`config.mk`:
```
export PLATFORM = asap7
export DESIGN_NAME = dmem_rr_arbiter
export DESIGN_NICKNAME = d
export VERILOG_FILES = /design/src/rtl/dmem_rr_arbiter.sv
export SDC_FILE = /design/constraint.sdc
export NUM_CORES = 1
export LEC_CHECK = 0
export ABC_AREA = 1
export BUFFER_PORTS_ARGS = -buffer_cell BUFx3_ASAP7_75t_R
export CAP_MARGIN = 30
export CELL_PAD_IN_SITES_DETAIL_PLACEMENT = 1
export CELL_PAD_IN_SITES_GLOBAL_PLACEMENT = 1
export CORE_ASPECT_RATIO = 0.75
export CORE_MARGIN = 0.75
export CORE_UTILIZATION = 46
export CORNER = TC
export CTS_CLUSTER_SIZE = 12
export DETAILED_ROUTE_END_ITERATION = 8
export PLACE_DENSITY_LB_ADDON = 0.25
export SYNTH_ARGS = -nofsm -noshare
export SYNTH_HDL_FRONTEND = slang
export SYNTH_SLANG_ARGS = --single-unit
```
`constraint.sdc`:
```
# times in ps, capacitances in fF
create_clock -name Clk -period 668 [get_ports Clk]
set_input_delay 100.2 -clock Clk [delete_from_list [all_inputs] [get_ports Clk]]
set_output_delay 100.2 -clock Clk [all_outputs]
set_load 1 [all_outputs]
```
`src/rtl/dmem_rr_arbiter.sv`:
```
// dmem_rr_arbiter
// ---------------
// Shares one single-port DRAM between four cores. One access is in flight at
// a time. Cores are chosen round-robin starting after the most recently
// granted core. A read grant also serves every other eligible core that reads
// the same address, and all of those cores see one shared completion strobe.
// Writes are always served one core at a time.
//
// Handshake (req / memAV): a core raises req[k] and holds req[k], we[k] and
// its AR/DR slices steady until memAV[k] pulses for one cycle. That pulse
// completes the access. In the cycle memAV[k] is high, req[k] is ignored, so
// the core has one cycle to drop or re-issue its request before it can be
// granted again. Once the arbiter latches a grant, the access runs to
// completion even if req[k] or core_en[k] drops.
//
// Ports
//   Clk, Rst_n         clock, asynchronous active-low reset
//   core_en[3:0]       per-core enable; a disabled core's req is ignored
//   req[3:0], we[3:0]  per-core request and write flag (1=write)
//   AR_bus, DR_bus     per-core address / write data, core k at [k*WIDTH +: WIDTH]
//   MEM                DRAM read data, valid the cycle after rEN is sampled
//   rEN, wEN           DRAM read / write enables (never both high)
//   addr, DR_OUT       DRAM address / write data, held while idle
//   MEM_bus            per-core registered read data, same slicing as AR_bus
//   memAV[3:0]         per-core one-cycle completion strobe
//   state_dbg          current arbiter state (IDLE=0, RD_ADDR=1, RD_DATA=2, WR=3)
module dmem_rr_arbiter #(
    parameter int WIDTH = 8
) (
    input  logic                 Clk,
    input  logic                 Rst_n,
    input  logic [3:0]           core_en,
    input  logic [3:0]           req,
    input  logic [3:0]           we,
    input  logic [4*WIDTH-1:0]   AR_bus,
    input  logic [4*WIDTH-1:0]   DR_bus,
    input  logic [WIDTH-1:0]     MEM,
    output logic                 rEN,
    output logic                 wEN,
    output logic [WIDTH-1:0]     addr,
    output logic [WIDTH-1:0]     DR_OUT,
    output logic [4*WIDTH-1:0]   MEM_bus,
    output logic [3:0]           memAV,
    output logic [1:0]           state_dbg
);

    typedef enum logic [1:0] {
        IDLE    = 2'd0,
        RD_ADDR = 2'd1,
        RD_DATA = 2'd2,
        WR      = 2'd3
    } state_t;

    state_t               state_q, state_d;
    logic [1:0]           last_q, last_d;
    logic [3:0]           serve_q, serve_d;   // cores completed by the access in flight
    logic                 ren_q, ren_d;
    logic                 wen_q, wen_d;
    logic [WIDTH-1:0]     addr_q, addr_d;
    logic [WIDTH-1:0]     dr_out_q, dr_out_d;
    logic [4*WIDTH-1:0]   mem_bus_q, mem_bus_d;
    logic [3:0]           mem_av_q, mem_av_d;

    logic [WIDTH-1:0]     ar_a [4];
    logic [WIDTH-1:0]     dr_a [4];
    logic [3:0]           eligible;
    logic                 found;
    logic [1:0]           gnt_idx;
    logic [1:0]           cand;
    logic [3:0]           rd_match;

    // Unpack the buses and choose the round-robin winner.
    always_comb begin
        for (int k = 0; k < 4; k++) begin
            ar_a[k] = AR_bus[k*WIDTH +: WIDTH];
            dr_a[k] = DR_bus[k*WIDTH +: WIDTH];
        end

        // A core that is being strobed this cycle cannot be granted again
        // until the next cycle.
        eligible = req & core_en & ~mem_av_q;

        found   = 1'b0;
        gnt_idx = 2'd0;
        cand    = 2'd0;
        for (int i = 0; i < 4; i++) begin
            // Two-bit addition wraps, which gives (last+1+i) mod 4.
            cand = last_q + 2'(i) + 2'd1;
            if (!found && eligible[cand]) begin
                found   = 1'b1;
                gnt_idx = cand;
            end
        end

        // Read coalescing set. The winner is always included because it
        // matches its own address.
        rd_match = 4'b0000;
        for (int j = 0; j < 4; j++) begin
            rd_match[j] = eligible[j] & ~we[j] & (ar_a[j] == ar_a[gnt_idx]);
        end
    end

    // Next-state and output logic.
    always_comb begin
        state_d   = state_q;
        last_d    = last_q;
        serve_d   = serve_q;
        ren_d     = 1'b0;
        wen_d     = 1'b0;
        addr_d    = addr_q;
        dr_out_d  = dr_out_q;
        mem_bus_d = mem_bus_q;
        mem_av_d  = 4'b0000;

        case (state_q)
            IDLE: begin
                if (found) begin
                    last_d = gnt_idx;
                    addr_d = ar_a[gnt_idx];
                    if (we[gnt_idx]) begin
                        wen_d    = 1'b1;
                        dr_out_d = dr_a[gnt_idx];
                        serve_d  = 4'b0001 << gnt_idx;
                        state_d  = WR;
                    end else begin
                        ren_d    = 1'b1;
                        serve_d  = rd_match;
                        state_d  = RD_ADDR;
                    end
                end
            end
            RD_ADDR: begin
                state_d = RD_DATA;
            end
            RD_DATA: begin
                for (int k = 0; k < 4; k++) begin
                    if (serve_q[k]) begin
                        mem_bus_d[k*WIDTH +: WIDTH] = MEM;
                    end
                end
                mem_av_d = serve_q;
                state_d  = IDLE;
            end
            WR: begin
                mem_av_d = serve_q;
                state_d  = IDLE;
            end
            default: begin
                state_d = IDLE;
            end
        endcase
    end

    always_ff @(posedge Clk or negedge Rst_n) begin
        if (!Rst_n) begin
            state_q   <= IDLE;
            last_q    <= 2'd3;
            serve_q   <= 4'b0000;
            ren_q     <= 1'b0;
            wen_q     <= 1'b0;
            addr_q    <= '0;
            dr_out_q  <= '0;
            mem_bus_q <= '0;
            mem_av_q  <= 4'b0000;
        end else begin
            state_q   <= state_d;
            last_q    <= last_d;
            serve_q   <= serve_d;
            ren_q     <= ren_d;
            wen_q     <= wen_d;
            addr_q    <= addr_d;
            dr_out_q  <= dr_out_d;
            mem_bus_q <= mem_bus_d;
            mem_av_q  <= mem_av_d;
        end
    end

    assign rEN       = ren_q;
    assign wEN       = wen_q;
    assign addr      = addr_q;
    assign DR_OUT    = dr_out_q;
    assign MEM_bus   = mem_bus_q;
    assign memAV     = mem_av_q;
    assign state_dbg = state_q;

endmodule

```
==> out/qor.csv <==
metric,value,unit
status,finished clean,
average size of a mapped cell,0.123,sq um
number of global-route vias before repair,5882,
Worst R2R Start,last_q[0],
postcts setup bufs,0,
"count leader, synth",INVx1,
first-pass GRT wire length,2.93,mm
CTS root buffer,BUFx4,
cells after synthesis,612,
flop-to-flop setup slack,90,ps
"Buf+Inv Stages, Crit Path",3,
detail-routed via count per cell,6.59,
Hold Crit Class,in2reg,
cell taking the most area after synthesis,DFFASRHQNx1,
quantity of I/O buffers inserted on ports,141,
Max-slew headroom,34.9,%
GPL Wtd Cong,0.580,
die height,12.6,microns
TNS Setup,0,ps
Antenna Violating Nets Remaining,0,
Max-Cap Viols,0,
num rows,40,
post-synth top area share,31.3,%
dominant cells by area after synthesis,"DFFASRHQNx1 31%, OAI21x1 9.8%, NOR2x1 9.1%, INVx1 7.0%, AOI21x1 6.5%",
core area,159,sq um
Worst-Margin Slew,208,ps
CP max-delay cell,DFFASRHQNx1,
mean routed wirelength per cell,2.03,microns
hold buffer count at cts,0,
Layout Cells excl Fill,893,
crit share post-route,86.5,%
crit path DAT,634,ps
Detailed Place HPWL,1.50,mm
Syn-to-layout area delta,22.6,%
Worst-path clk slew,24,ps
crit path kind,reg2reg,
Hold Path End,MEM_bus[16],
H-tree depth,3,
Post-synth ARST share,100,%
required time worst endpoint,725,ps
worst skew pair latency,62,ps
initial drt markers,110,
pin count of the biggest net entering global routing,63,
total placed cells including tap cells,877,
post_cts resized,0,
Final Critical Period,578,ps
synthesis warning total,1,
Pre-Repair DR Iteration Count,3,
share of cells above drive strength 1,25.0,%
Seq cells post-synth,62,
CTS Sinks,62,
Max Fclk,1.73,GHz
Worst Skew,3.35,ps
Slew Limit Fails,0,
# IOs,142,
GR Util All Layers,11.0,%
via count,5886,
CTS Buf Count,9,
synthesized cell area,75.1,sq um
Cell variety after synth,34,
endpoints failing hold,0,
RSZ-0062 raised after global routing,no,
total grt overflow,0,
Crit path max-delay family,simple AND/OR/NAND/NOR gates,
CTS tree,done,
Final #Nets,894,
Critical Path Fanout Max,17,
startpoint of the worst hold path,MEM[0],
reg2reg path depth,13,
antenna cells,0,
Hold WS,57.0,ps
Initial Util,47.2,%
Hold Path Depth,2,
Setup Viol. Count Final,0,
Critical Path End Type,register,
crit path cell chain,INVx5 > OAI21x1 > NAND2x1 > INVx1 > NAND2x1 > NOR2x2 > AOI21x1 > OAI21x1 > INVx2 > OA21x2 > AND3x1 > NOR2x1 > AO21x1,
Critical Path Max Stage Delay,115,ps
post-layout util,57.8,%
"Top FF cell, synth",DFFASRHQNx1,
clk buf depth,2,
Worst R2R End,DR_OUT[5],
Setup crit start kind,register,
sequential fraction of the synthesis area,31.3,%
Post-synth top cells,"120 x INVx1, 78 x NOR2x1, 63 x OAI21x1",
Remaining DRCs,0,
Die Wd,16.3,microns
final WL,1.81,mm
die area,204,sq um
[cells in the final DEF, fill, tap and decap left out, types with 20 or more instances in the layout]
| master | Yosys | layout |
|---|---|---|
| DFFASRHQNx1 | 62 | 62 |
| NAND2x1 | 54 | 54 |
| NOR3x1 | 20 | 20 |
| AO21x1 | 52 | 52 |
| TIEHIx1 | 1 | 62 |
| NAND3x1 | 20 | 20 |
| BUFx3 | 5 | 145 |
| INVx1 | 120 | 120 |
| AOI21x1 | 42 | 42 |
| OAI21x1 | 63 | 63 |
| NOR2x1 | 78 | 78 |
[cell families after synthesis]
kind of cell / Yosys count / share of synthesized area, %
AOI/OAI and AO/OA: 185 / 27.2
other: 1 / 0.0582
buffers and inverters: 148 / 10.9
and+or+nand+nor: 209 / 29.0
xor gates and xnor gates: 7 / 1.53
DFF: 62 / 31.3
[stage by stage]
stage | worst slack, ps | instance area [sq um]
2_1_floorplan | 215 | 77.8
3_3_place_gp | 116 | 90.4
6_report | 90.2 | 92.1
3_5_place_dp | 99.1 | 90.4
4_1_cts | 93.2 | 92.1
5_1_grt | 69.0 | 92.1
[metal layers]
| layer | global-route usage (%) | up-vias | wire length, microns |
|---|---|---|---|
| M7 | 0 | - | 0 |
| M6 | 0 | 0 | 0 |
| M5 | 2.43 | 0 | 51 |
| M4 | 4.37 | 79 | 192 |
| M3 | 20.7 | 341 | 838 |
| M2 | 26.5 | 3179 | 730 |
| M1 | - | 2287 | - |
[sequential cells by signal, indices dropped and copies added (netlist names)]
register / cells
wEN: 1
state_dbg: 2
serve_q: 4
last_q: 2
rEN: 1
DR_OUT: 8
MEM_bus: 32
addr: 8
memAV: 4
[final cells by class]
type	count	area, sq um
clock buffer	10	1.12
clock inverter	6	0.539
fill	1239	67.1
inverter	126	5.67
multi-input combinational	401	43.4
sequential	62	23.5
tap	80	2.33
tie	62	2.71
timing repair buffer	146	12.8
[worst max-delay path by stage]
stage	from	to	slack (ps)	cells past startpoint
floorplan	req[0]	serve_q[3]	215	17
global placement	last_q[0]	DR_OUT[0]	116	14
detailed placement	last_q[0]	DR_OUT[0]	99	12
CTS	last_q[0]	DR_OUT[5]	93	13
global route	last_q[0]	DR_OUT[5]	69	14
finish	last_q[0]	DR_OUT[5]	90	13
Power is left out: the tool's default activity adds up to more than one toggle a clock period on the data nets, which glitch-free logic cannot reach.
